**src/rtl/twiddle_addr_gen_stage_8_if.sv**
```systemverilog
// Bus bundle for the stage-8 twiddle address generator: input stream, angle ROM port, output stream.
// The block sits on the slave modport; the surrounding pipeline drives the master side.
`timescale 1ns/1ps
interface twiddle_addr_gen_stage_8_if #(
  parameter int unsigned DATA_W = 32,
  parameter int unsigned ADDR_W = 7
);
  logic              i_valid;
  logic              o_ready;
  logic              i_sof;
  logic [DATA_W-1:0] i_re;
  logic [DATA_W-1:0] i_im;
  logic [ADDR_W-1:0] o_rom_addr;
  logic [31:0]       i_rom_data;
  logic              o_valid;
  logic              i_ready;
  logic [DATA_W-1:0] o_re;
  logic [DATA_W-1:0] o_im;
  logic [31:0]       o_angle;
  logic              o_sof;
  logic              o_eof;
  logic              o_frame_err;

  modport master (
    output i_valid, i_sof, i_re, i_im, i_rom_data, i_ready,
    input  o_ready, o_rom_addr, o_valid, o_re, o_im, o_angle, o_sof, o_eof, o_frame_err
  );

  modport slave (
    input  i_valid, i_sof, i_re, i_im, i_rom_data, i_ready,
    output o_ready, o_rom_addr, o_valid, o_re, o_im, o_angle, o_sof, o_eof, o_frame_err
  );
endinterface

```
**src/rtl/twiddle_addr_gen_stage_8.sv**
```systemverilog
// Stage-8 twiddle front-end: tracks in-frame sample index, addresses the angle ROM and delays
// each sample by one cycle so it leaves together with its registered ROM angle.
`timescale 1ns/1ps
module twiddle_addr_gen_stage_8 #(
  parameter int unsigned DATA_W = 32,
  parameter int unsigned LOG2N  = 8,
  parameter int unsigned ADDR_W = LOG2N - 1
) (
  input  logic                      i_clk,
  input  logic                      i_rst_n,
  twiddle_addr_gen_stage_8_if.slave bus
);

  logic              ready;
  logic              fire_in;
  logic [LOG2N-1:0]  idx;
  logic [ADDR_W-1:0] idx_addr;

  logic [LOG2N-1:0]  cnt_q;
  logic [ADDR_W-1:0] hold_addr_q;
  logic              valid_q;
  logic              sof_q;
  logic              eof_q;
  logic              frame_err_q;
  logic [DATA_W-1:0] re_q;
  logic [DATA_W-1:0] im_q;

  // Single register stage: a new sample may enter whenever the held one leaves this cycle.
  assign ready   = !valid_q || bus.i_ready;
  assign fire_in = bus.i_valid && ready;

  // Sum-branch half of the frame rotates by zero; the other half indexes the ROM directly.
  always_comb begin
    idx      = bus.i_sof ? '0 : cnt_q;
    idx_addr = idx[LOG2N-1] ? idx[ADDR_W-1:0] : '0;
  end

  always_ff @(posedge i_clk or negedge i_rst_n) begin
    if (!i_rst_n) begin
      cnt_q       <= '0;
      hold_addr_q <= '0;
      valid_q     <= 1'b0;
      sof_q       <= 1'b0;
      eof_q       <= 1'b0;
      frame_err_q <= 1'b0;
      re_q        <= '0;
      im_q        <= '0;
    end else begin
      frame_err_q <= fire_in && bus.i_sof && (cnt_q != '0);
      if (fire_in) begin
        cnt_q       <= idx + LOG2N'(1);
        hold_addr_q <= idx_addr;
        valid_q     <= 1'b1;
        sof_q       <= (idx == '0);
        eof_q       <= &idx;
        re_q        <= bus.i_re;
        im_q        <= bus.i_im;
      end else if (valid_q && bus.i_ready) begin
        valid_q <= 1'b0;
      end
    end
  end

  // While stalled the ROM keeps re-reading the held sample's entry so its angle stays put.
  assign bus.o_rom_addr  = fire_in ? idx_addr : hold_addr_q;
  assign bus.o_ready     = ready;
  assign bus.o_valid     = valid_q;
  assign bus.o_re        = re_q;
  assign bus.o_im        = im_q;
  assign bus.o_angle     = bus.i_rom_data;
  assign bus.o_sof       = sof_q;
  assign bus.o_eof       = eof_q;
  assign bus.o_frame_err = frame_err_q;

endmodule

```
**src/flat_wrapper.sv**
```systemverilog
// flat-port wrapper written by rule: the top's interface ports become plain ports
module twiddle_addr_gen_stage_8_flat 
#(
  parameter int unsigned DATA_W = 32,
  parameter int unsigned LOG2N  = 8,
  parameter int unsigned ADDR_W = LOG2N - 1
)
  (i_clk, i_rst_n, bus_i_valid, bus_i_sof, bus_i_re, bus_i_im, bus_i_rom_data, bus_i_ready, bus_o_ready, bus_o_rom_addr, bus_o_valid, bus_o_re, bus_o_im, bus_o_angle, bus_o_sof, bus_o_eof, bus_o_frame_err);
  twiddle_addr_gen_stage_8_if #(.DATA_W(DATA_W), .ADDR_W(ADDR_W)) bus_i ();
  input  logic i_clk;
  input  logic i_rst_n;
  input wire logic [$bits(bus_i.i_valid)-1:0] bus_i_valid;
  input wire logic [$bits(bus_i.i_sof)-1:0] bus_i_sof;
  input wire logic [$bits(bus_i.i_re)-1:0] bus_i_re;
  input wire logic [$bits(bus_i.i_im)-1:0] bus_i_im;
  input wire logic [$bits(bus_i.i_rom_data)-1:0] bus_i_rom_data;
  input wire logic [$bits(bus_i.i_ready)-1:0] bus_i_ready;
  output wire logic [$bits(bus_i.o_ready)-1:0] bus_o_ready;
  output wire logic [$bits(bus_i.o_rom_addr)-1:0] bus_o_rom_addr;
  output wire logic [$bits(bus_i.o_valid)-1:0] bus_o_valid;
  output wire logic [$bits(bus_i.o_re)-1:0] bus_o_re;
  output wire logic [$bits(bus_i.o_im)-1:0] bus_o_im;
  output wire logic [$bits(bus_i.o_angle)-1:0] bus_o_angle;
  output wire logic [$bits(bus_i.o_sof)-1:0] bus_o_sof;
  output wire logic [$bits(bus_i.o_eof)-1:0] bus_o_eof;
  output wire logic [$bits(bus_i.o_frame_err)-1:0] bus_o_frame_err;
  assign bus_i.i_valid = bus_i_valid;
  assign bus_i.i_sof = bus_i_sof;
  assign bus_i.i_re = bus_i_re;
  assign bus_i.i_im = bus_i_im;
  assign bus_i.i_rom_data = bus_i_rom_data;
  assign bus_i.i_ready = bus_i_ready;
  assign bus_o_ready = bus_i.o_ready;
  assign bus_o_rom_addr = bus_i.o_rom_addr;
  assign bus_o_valid = bus_i.o_valid;
  assign bus_o_re = bus_i.o_re;
  assign bus_o_im = bus_i.o_im;
  assign bus_o_angle = bus_i.o_angle;
  assign bus_o_sof = bus_i.o_sof;
  assign bus_o_eof = bus_i.o_eof;
  assign bus_o_frame_err = bus_i.o_frame_err;
  twiddle_addr_gen_stage_8 #(.DATA_W(DATA_W), .LOG2N(LOG2N), .ADDR_W(ADDR_W)) u_core (.i_clk(i_clk), .i_rst_n(i_rst_n), .bus(bus_i));
endmodule
```
**config.mk**
```make
export PLATFORM = ihp-sg13g2
export DESIGN_NAME = twiddle_addr_gen_stage_8_flat
export DESIGN_NICKNAME = d
export VERILOG_FILES = /design/src/rtl/twiddle_addr_gen_stage_8_if.sv /design/src/rtl/twiddle_addr_gen_stage_8.sv /design/src/flat_wrapper.sv
export SDC_FILE = /design/constraint.sdc
export NUM_CORES = 1
export LEC_CHECK = 0
export BUFFER_PORTS_ARGS = -buffer_cell sg13g2_buf_4
export CAP_MARGIN = 20
export CORE_MARGIN = 30
export CORE_UTILIZATION = 41
export DETAILED_ROUTE_END_ITERATION = 16
export PLACE_DENSITY = 0.77
export SLEW_MARGIN = 20
export SYNTH_ARGS = -nofsm -noshare
export SYNTH_HDL_FRONTEND = slang
export SYNTH_SLANG_ARGS = --single-unit
```
**constraint.sdc**
```tcl
create_clock -name i_clk -period 0.9 [get_ports i_clk]
set_input_delay 0.045 -clock i_clk [delete_from_list [all_inputs] [get_ports i_clk]]
set_output_delay 0.045 -clock i_clk [all_outputs]
set_load 0.01 [all_outputs]
```
==> results of run 1 <==
==> Yosys cell counts, drive strengths merged, types with 2 or more instances <==
library cell,instances
nand3,10
nor4,4
a21o,2
nand4,2
buf,44
nand2,10
mux2,65
a21oi,4
nand2b,4
and3,2
inv,8
dfrbpq,83
o21ai,15
nor2b,5
==> cells by family (layout without fill, tap and decap cells) <==
kind of cell           after synthesis  after routing  synth area share
AO/OA/AOI/OAI                       22             22            0.0333
buffers and inverters               52            331            0.0641
flip-flops                          83             83             0.650
multiplexers                        65             65             0.189
AND/OR/NAND/NOR                     42             42            0.0641
==> critical path, stage by stage (launching register included) <==
cell and delay (ps):
dfrbpq_1 180, nand2b_2 40, and2_2 110, buf_8 90
buf_16 70, nand3_1 90, o21ai_1 90, buf_4 150
==> area by class of cell <==
cell class	instances	area, um^2
Timing Repair Buffer	293	4240
Fill cell	592	4210
Sequential cell	83	4070
Multi-Input combinational cell	129	1840
Clock buffer	17	392
Clock inverter	13	70.8
Inverter	8	43.5
==> stage by stage <==
stage                      util  instance area [um^2]  setup slack, ps  hold WS (ps)
after global placement    0.584                  8680            -16.5          90.0
after detailed placement  0.585                  8690            -54.5          90.0
final                     0.716                 10600             -301          31.0
after global routing      0.716                 10600             -394          21.5
after CTS                 0.710                 10600             -289          12.7
after floorplan               -                  6270            -25.9           142
==> worst paths after layout <==
| kind | slack (ps) | start | endpoint | cells after the start |
|---|---|---|---|---|
| min reg2reg | 320 | u_core.hold_addr_q[0] | u_core.hold_addr_q[0] | 2 |
| min in group asynchronous | 310 | i_rst_n | u_core.bus.o_sof | 2 |
| min | 30 | bus_i_sof | u_core.bus.o_eof | 5 |
| max | -300 | u_core.bus.o_valid | bus_o_rom_addr[2] | 7 |
| max reg2reg | -280 | u_core.bus.o_valid | u_core.hold_addr_q[6] | 12 |
| max in group asynchronous | 110 | i_rst_n | u_core.bus.o_re[25] | 5 |
==> sequential cells by signal (all words and copies together), names as in the netlist <==
register and count:
u_core.cnt_q 8, u_core.bus.o_eof 1, u_core.hold_addr_q 7, u_core.bus.o_valid 1, u_core.bus.o_frame_err 1, u_core.bus.o_im 32, u_core.bus.o_sof 1, u_core.bus.o_re 32
==> power breakdown <==
part	switching [mW]	internal [mW]
sequential	0.227	5.57
combinational	0.690	1.22
clock	1.01	1.38
==> per-layer routing <==
metal,vias up,share of wire
Metal1,1506,-
Metal2,1368,0.59
Metal3,82,0.39
Metal4,0,0.024
Metal5,-,0
==> what timing repair did <==
| action | in CTS | in global routing |
|---|---|---|
| hold buffers | 67 | 0 |
| endpoints found under the setup margin | 33 | 77 |
| pin swaps | 5 | 3 |
| gates resized for setup | 24 | 18 |
| setup buffers | 22 | 12 |
| endpoints found under the hold margin | 73 | 0 |
==> results.md, run 1 <==
* RSZ-0062 raised after global routing: true
* Synth warnings at 1
* Via Count at 2956
* First-pass GRT wire length at 26200 um
* IO buf count at 144
* Share of cells above drive strength 1 at 0.390
* Antenna cells at 0
* Pins over their fanout limit at 1
* Setup violators final at 74
* Main synth FF type: dfrbpq_1
* Fin. max-slew vios at 0
* Tapcells at 0
* Worst path required time at 850 ps
* Final worst-path cycle share at 1.33
* Static Leak at 391 nW
* Clock latency on the worst-skew pair at 340 ps
* Clk sink count at 83
* Post-synth cell types at 26
* Metal3 Usage GRT at 0.101
* Post-synth top area share at 0.650
* Row cnt at 32
* Setup TNS at -7260 ps
* H-tree Lvls at 4
* Vias in the first global route at 3171
* Final Non-Filler Cells at 543
* Failing checks: fanout limit, setup timing
* Clk pin slew, worst setup/hold paths at 40 ps
* Die area at 33700 um^2
* Synth area leaders: dfrbpq_1, mux2_1, buf_1
* Gr ovfl total at 0
* First drt pass iteration count at 4
* Antenna viol nets, final at 0
* Register area share after synthesis at 0.650
* Routed WL at 18400 um
* Wire length per cell at 33.8 um
* Number of CTS-inserted buffers at 17
* Achievable frequency at 833 MHz
* GRT Total Usage at 0.0726
* CTS tree: done
* Setup WS post-layout at -301 ps
* Overall Power at 10.1 mW
* Worst Clk Skew at 4.70 ps
* Status: finished, violations left
* CP arrival at 1160 ps
* Core Box Area at 14900 um^2
* Maximum fanout along the worst path at 6
* P&R area growth vs syn at 70.2%
* Metal4 GRT Util at 0.00158
* Syn_nets at 365
* Yosys reg bits at 83
* Most frequent cells in the layout: buf_4, dfrbpq_1, dlygate4sd3_1
* DRT iter0 DRCs at 145
* Worst-Margin Slew at 223 ps
* Root Buffer: buf_4
* Max-slew headroom at 0.911
* Starting Density at 0.421
* DRC viols at 0
* Netlist Area Pre-Place at 6260 um^2
* Hold Crit Class: in2reg
* Routability cong. at 0.592
* WL Metal2 at 10800 um
* Top Ports at 209
* Largest net degree at the start of global routing at 17
* Most common cell after layout, fill and taps aside: buf_4
* Placed insts at 422
* Syn Inst Count at 264
* Metal3 wire len at 7140 um
* Startpoint types: flip-flop
* Critical path type: reg2out
* Power per cell area at 949 nW/um^2
* Fin crit period at 1200 ps
* Worst vdd ir at 17800 uV
* Routed length on Metal4 at 443 um
* Die span in y at 184 um
* Post-DR vias/cell at 5.44
* GR Util Metal2 at 0.199
* Synth Area per Inst at 23.7 um^2
* MaxCap Viol Count at 0
* Nets at 633
* Final HPWL DP at 13200 um
* GRT Max-Usage Layer: Metal2
* Die Span X at 184 um
* Setup crit end kind: primary output
* Hold Fails Final Rpt at 0
* Initial antenna violation count at 0
* Post-synth top area cell: dfrbpq_1
* Clk buf depth at 2
Note: power is estimated with default switching activity, not from simulation.
==> inputs of run 2 (changes only) <==
CORE_ASPECT_RATIO = 1.2   (was default)
SETUP_SLACK_MARGIN = 0.02   (was default)
==> results.md, run 2 (synthesized netlist as in run 1, its figures left out) <==
* Status: finished, violations left (unchanged)
* Failing checks: fanout limit, setup timing (unchanged)
* Gr ovfl total at 0 (unchanged)
* Maximum fanout along the worst path at 5 (was 6)
* Die span in y at 195 um (was 184 um)
* Final Util at 0.745 (was 0.716)
* Post-route cell area at 11100 um^2 (was 10600 um^2)
* Top Ports at 209 (unchanged)
* Antenna viol nets, final at 0 (unchanged)
* Worst vdd ir at 12200 uV (was 17800 uV)
* Fin. max-slew vios at 0 (unchanged)
* Routability cong. at 0.585 (was 0.592)
* Startpoint types: flip-flop (unchanged)
* Setup crit end kind: primary output (unchanged)
* Largest net degree at the start of global routing at 17 (unchanged)
* MaxCap Viol Count at 0 (unchanged)
* Static Leak at 389 nW (was 391 nW)
* RSZ-0062 raised after global routing: true (unchanged)
* Clk pin slew, worst setup/hold paths at 40 ps (about the same)
* Post-DR vias/cell at 5.50 (was 5.44)
* Most frequent cells in the layout: buf_4, dfrbpq_1, dlygate4sd3_1 (unchanged)
* Critical path type: reg2out (unchanged)
* Routed length on Metal4 at 420 um (was 443 um)
* WL Metal2 at 10500 um (was 10800 um)
* Die Span X at 173 um (was 184 um)
* DRT iter0 DRCs at 83 (was 145)
* Pins over their fanout limit at 1 (unchanged)
* Root Buffer: buf_4 (unchanged)
* H-tree Lvls at 4 (unchanged)
* Clk buf depth at 2 (unchanged)
* Worst slack, placed at -31.4 ps (was -54.5 ps)
* Hold Fails Final Rpt at 0 (unchanged)
* Setup WS post-layout at -308 ps (was -301 ps)
* Worst path required time at 850 ps (about the same)
* Clk sink count at 83 (unchanged)
* Setup violators final at 81 (was 74)
* Final worst-path cycle share at 1.34 (was 1.33)
* Placed inst area at 8600 um^2 (was 8690 um^2)
* Die area at 33800 um^2 (was 33700 um^2)
* Achievable frequency at 828 MHz (was 833 MHz)
* IO buf count at 144 (unchanged)
* Most common cell after layout, fill and taps aside: buf_4 (unchanged)
* Clock latency on the worst-skew pair at 330 ps (was 340 ps)
* GRT Total Usage at 0.0713 (was 0.0726)
* Routed WL at 18500 um (was 18400 um)
* Row cnt at 35 (was 32)
* Number of fill cells at 502 (was 592)
* Max-slew headroom at 0.917 (was 0.911)
* Starting Density at 0.421 (about the same)
* Final HPWL DP at 13100 um (was 13200 um)
* First-pass GRT wire length at 25700 um (was 26200 um)
* Placed insts at 415 (was 422)
* Worst hold slack at 10.3 ps (was 31.0 ps)
* Metal3 wire len at 7620 um (was 7140 um)
* DRC viols at 0 (unchanged)
* First drt pass iteration count at 4 (unchanged)
* Wire length per cell at 34.2 um (was 33.8 um)
* Antenna cells at 0 (unchanged)
* Worst Clk Skew at 4.11 ps (was 4.70 ps)
* Number of CTS-inserted buffers at 17 (unchanged)
* Nets at 630 (was 633)
* Worst reg2reg setup slack at -150 ps (was -280 ps)
* Initial antenna violation count at 0 (unchanged)
* Final Non-Filler Cells at 540 (was 543)
* P&R area growth vs syn at 77.0% (was 70.2%)
* Power per cell area at 926 nW/um^2 (was 949 nW/um^2)
* Core Box Area at 14900 um^2 (about the same)
* Vias in the first global route at 3173 (was 3171)
* Fin crit period at 1210 ps (was 1200 ps)
* Hold Crit Class: in2reg (unchanged)
* Via Count at 2971 (was 2956)
* CP arrival at 1160 ps (about the same)
* CTS tree: done (unchanged)
* Worst-Margin Slew at 208 ps (was 223 ps)
* Share of cells above drive strength 1 at 0.420 (was 0.390)
* Tapcells at 0 (unchanged)
[run 2: cell count changes in the layout (fill, tap and decap cells not counted), sizes merged]
cell and change:
buf -3
[run 2: final cells by class]
| cell class | count | area, um^2 | area share |
|---|---|---|---|
| inverter | 8 | 43.5 | 0.00393 |
| multi-input combinational | 129 | 1870 | 0.169 |
| clock buffer | 17 | 392 | 0.0354 |
| sequential | 83 | 4080 | 0.368 |
| clock inverter | 13 | 70.8 | 0.00639 |
| timing repair buffer | 290 | 4620 | 0.417 |
[run 2: stage by stage]
step | TNS [ps] | total power [mW]
after floorplan | -25.9 | 6.44
after global placement | -14.2 | 7.39
after detailed placement | -104 | 7.44
after CTS | -3190 | 10.1
after global routing | -10870 | 10.6
final | -7310 | 10.3
[run 2: worst max-delay path: stages, from the launching register on]
cell	delay, ps
dfrbpq_2	190
nand2b_2	50
and2_2	130
buf_1	100
buf_8	90
o21ai_1	130
buf_4	140
[run 2: path summary, 6_finish.rpt]
kind                                  startpoint                    end  depth (start not counted)
setup / recovery              u_core.bus.o_valid      bus_o_rom_addr[1]                          6
hold / removal                         bus_i_sof        u_core.cnt_q[2]                          4
hold reg to reg            u_core.hold_addr_q[6]  u_core.hold_addr_q[6]                          2
setup reg to reg              u_core.bus.o_valid    u_core.bus.o_re[11]                          8
max in group asynchronous                i_rst_n     u_core.bus.o_re[7]                          3
min in group asynchronous                i_rst_n  u_core.hold_addr_q[4]                          2
[run 2: timing repair]
item / 4_1_cts / 5_1_grt
gates cloned: 0 / 0
pin swaps: 11 / 10
setup buffers: 13 / 21
setup endpoints to repair: 59 / 83
hold endpoints to repair: 69 / 1
resized for setup: 39 / 45
hold buffers: 66 / 1
[run 2: metal layers]
layer   track usage  vias up  share of wire
Metal1            -     1496              -
Metal2        0.182     1404           0.57
Metal3        0.107       71           0.41
Metal4      0.00364        0          0.023
Metal5            0        -              0
[run 2: where the power goes]
group / switching (mW) / total, mW / internal (mW)
logic: 0.743 / 2.10 / 1.35
clock network: 0.989 / 2.37 / 1.38
registers: 0.219 / 5.79 / 5.57
total: 1.95 / 10.3 / 8.31
==> inputs of run 3 (changes only) <==
CTS_BUF_LIST = sg13g2_buf_16   (was default)
==> results.md, run 3 (synthesized netlist as in run 1, its figures left out) <==
* Routed WL at 16500 um (was 18500 um)
* Via Count at 2633 (was 2971)
* First drt pass iteration count at 4 (unchanged)
* Setup crit end kind: primary output (unchanged)
* Share of cells above drive strength 1 at 0.462 (was 0.420)
* WL Metal2 at 8930 um (was 10500 um)
* Startpoint types: flip-flop (unchanged)
* Worst-Margin Slew at 200 ps (was 208 ps)
* Row cnt at 35 (unchanged)
* DRT iter0 DRCs at 77 (was 83)
* Initial antenna violation count at 0 (unchanged)
* CTS tree: done (unchanged)
* Static Leak at 425 nW (was 389 nW)
* P&R area growth vs syn at 58.3% (was 77.0%)
* Hold Crit Class: in2reg (unchanged)
* Die Span X at 173 um (unchanged)
* Die span in y at 195 um (unchanged)
* DRC viols at 0 (unchanged)
* First-pass GRT wire length at 23200 um (was 25700 um)
* Nets at 553 (was 630)
* Overall Power at 11.5 mW (was 10.3 mW)
* Pins over their fanout limit at 1 (unchanged)
* GRT Total Usage at 0.0648 (was 0.0713)
* Post-DR vias/cell at 5.69 (was 5.50)
* Starting Density at 0.421 (unchanged)
* Largest net degree at the start of global routing at 17 (unchanged)
* Antenna cells at 0 (unchanged)
* Wire length per cell at 35.6 um (was 34.2 um)
* Final worst-path cycle share at 1.19 (was 1.34)
* Core Box Area at 14900 um^2 (unchanged)
* Max-slew headroom at 0.920 (was 0.917)
* Die area at 33800 um^2 (unchanged)
* Achievable frequency at 935 MHz (was 828 MHz)
* Top Ports at 209 (unchanged)
* Metal3 wire len at 7170 um (was 7620 um)
* Worst vdd ir at 15300 uV (was 12200 uV)
* Placed insts at 415 (unchanged)
* Failing checks: fanout limit, setup timing (unchanged)
* Final HPWL DP at 13100 um (unchanged)
* IO buf count at 144 (unchanged)
* Clk buf depth at 2 (unchanged)
* Root Buffer: buf_16 (was buf_4)
* CP arrival at 1020 ps (was 1160 ps)
* Critical path type: reg2out (unchanged)
* Clk pin slew, worst setup/hold paths at 30 ps (was 40 ps)
* Most common cell after layout, fill and taps aside: buf_4 (unchanged)
* MaxCap Viol Count at 0 (unchanged)
* Antenna viol nets, final at 0 (unchanged)
* Gr ovfl total at 0 (unchanged)
* Setup violators final at 68 (was 81)
* Maximum fanout along the worst path at 5 (unchanged)
* Routed length on Metal4 at 376 um (was 420 um)
* Clk sink count at 83 (unchanged)
* H-tree Lvls at 4 (unchanged)
* Vias in the first global route at 2838 (was 3173)
* Status: finished, violations left (unchanged)
* Clock latency on the worst-skew pair at 210 ps (was 330 ps)
* Worst reg2reg setup slack at -60 ps (was -150 ps)
* Number of CTS-inserted buffers at 17 (unchanged)
* Most frequent cells in the layout: buf_4, dfrbpq_1, mux2_1 (was buf_4, dfrbpq_1, dlygate4sd3_1)
* RSZ-0062 raised after global routing: true (unchanged)
* Final Non-Filler Cells at 463 (was 540)
* Fin. max-slew vios at 0 (unchanged)
* Tapcells at 0 (unchanged)
* Setup WS post-layout at -170 ps (was -308 ps)
* Worst hold slack at 19.2 ps (was 10.3 ps)
* Power per cell area at 1160 nW/um^2 (was 926 nW/um^2)
* Fin crit period at 1070 ps (was 1210 ps)
* Hold Fails Final Rpt at 0 (unchanged)
* Setup TNS at -2990 ps (was -7310 ps)
* Number of fill cells at 635 (was 502)
* Routability cong. at 0.585 (unchanged)
* Worst path required time at 850 ps (about the same)
* Worst Clk Skew at 3.48 ps (was 4.11 ps)
==> run 3: metal layers <==
metal / global-route usage / part of all wire
Metal5: 0 / 0
Metal4: 0.00260 / 0.023
Metal3: 0.103 / 0.44
Metal2: 0.159 / 0.54
==> run 3: critical path, stage by stage (launching register included) <==
cell,delay (ps)
dfrbpq_1,180
nand2b_2,40
and2_2,150
buf_8,100
nand3_1,140
o21ai_1,90
buf_4,130
==> run 3: report_power, final <==
group          total [mW]  switching [mW]  internal [mW]
logic                1.75           0.660           1.09
registers            5.79           0.211           5.58
clock network        3.96            1.20           2.77
total                11.5            2.07           9.44
==> run 3: worst paths after layout <==
check / cells after the start / startpoint / endpoint
worst max-delay path: 6 / u_core.bus.o_valid / bus_o_rom_addr[3]
worst min-delay path: 2 / bus_i_valid / u_core.bus.o_valid
worst max register to register: 7 / u_core.bus.o_valid / u_core.bus.o_re[20]
worst min register to register: 2 / u_core.hold_addr_q[6] / u_core.hold_addr_q[6]
max in group asynchronous: 3 / i_rst_n / u_core.bus.o_re[3]
min in group asynchronous: 2 / i_rst_n / u_core.hold_addr_q[4]
==> run 3: repair_timing <==
item | 4_1_cts | 5_1_grt
setup endpoints to repair | 35 | 79
setup buffers | 11 | 8
pin swaps | 6 | 8
gates resized for setup | 20 | 25
hold buffers | 0 | 0
==> run 3: metrics by stage <==
stage / util / area (um^2) / setup WS (ps)
floorplan: - / 6300 / -25.9
global placement: 0.579 / 8600 / -14.2
detailed placement: 0.579 / 8600 / -31.4
CTS: 0.647 / 9620 / -131
global route: 0.667 / 9910 / -218
finish: 0.667 / 9910 / -170
==> run 3: cell type report <==
class | count | area (um^2) | share of cell area
clock inverter | 13 | 70.8 | 0.00714
multi-input combinational | 129 | 1850 | 0.187
clock buffer | 17 | 771 | 0.0778
timing repair buffer | 213 | 3100 | 0.312
sequential | 83 | 4070 | 0.411
inverter | 8 | 43.5 | 0.00440
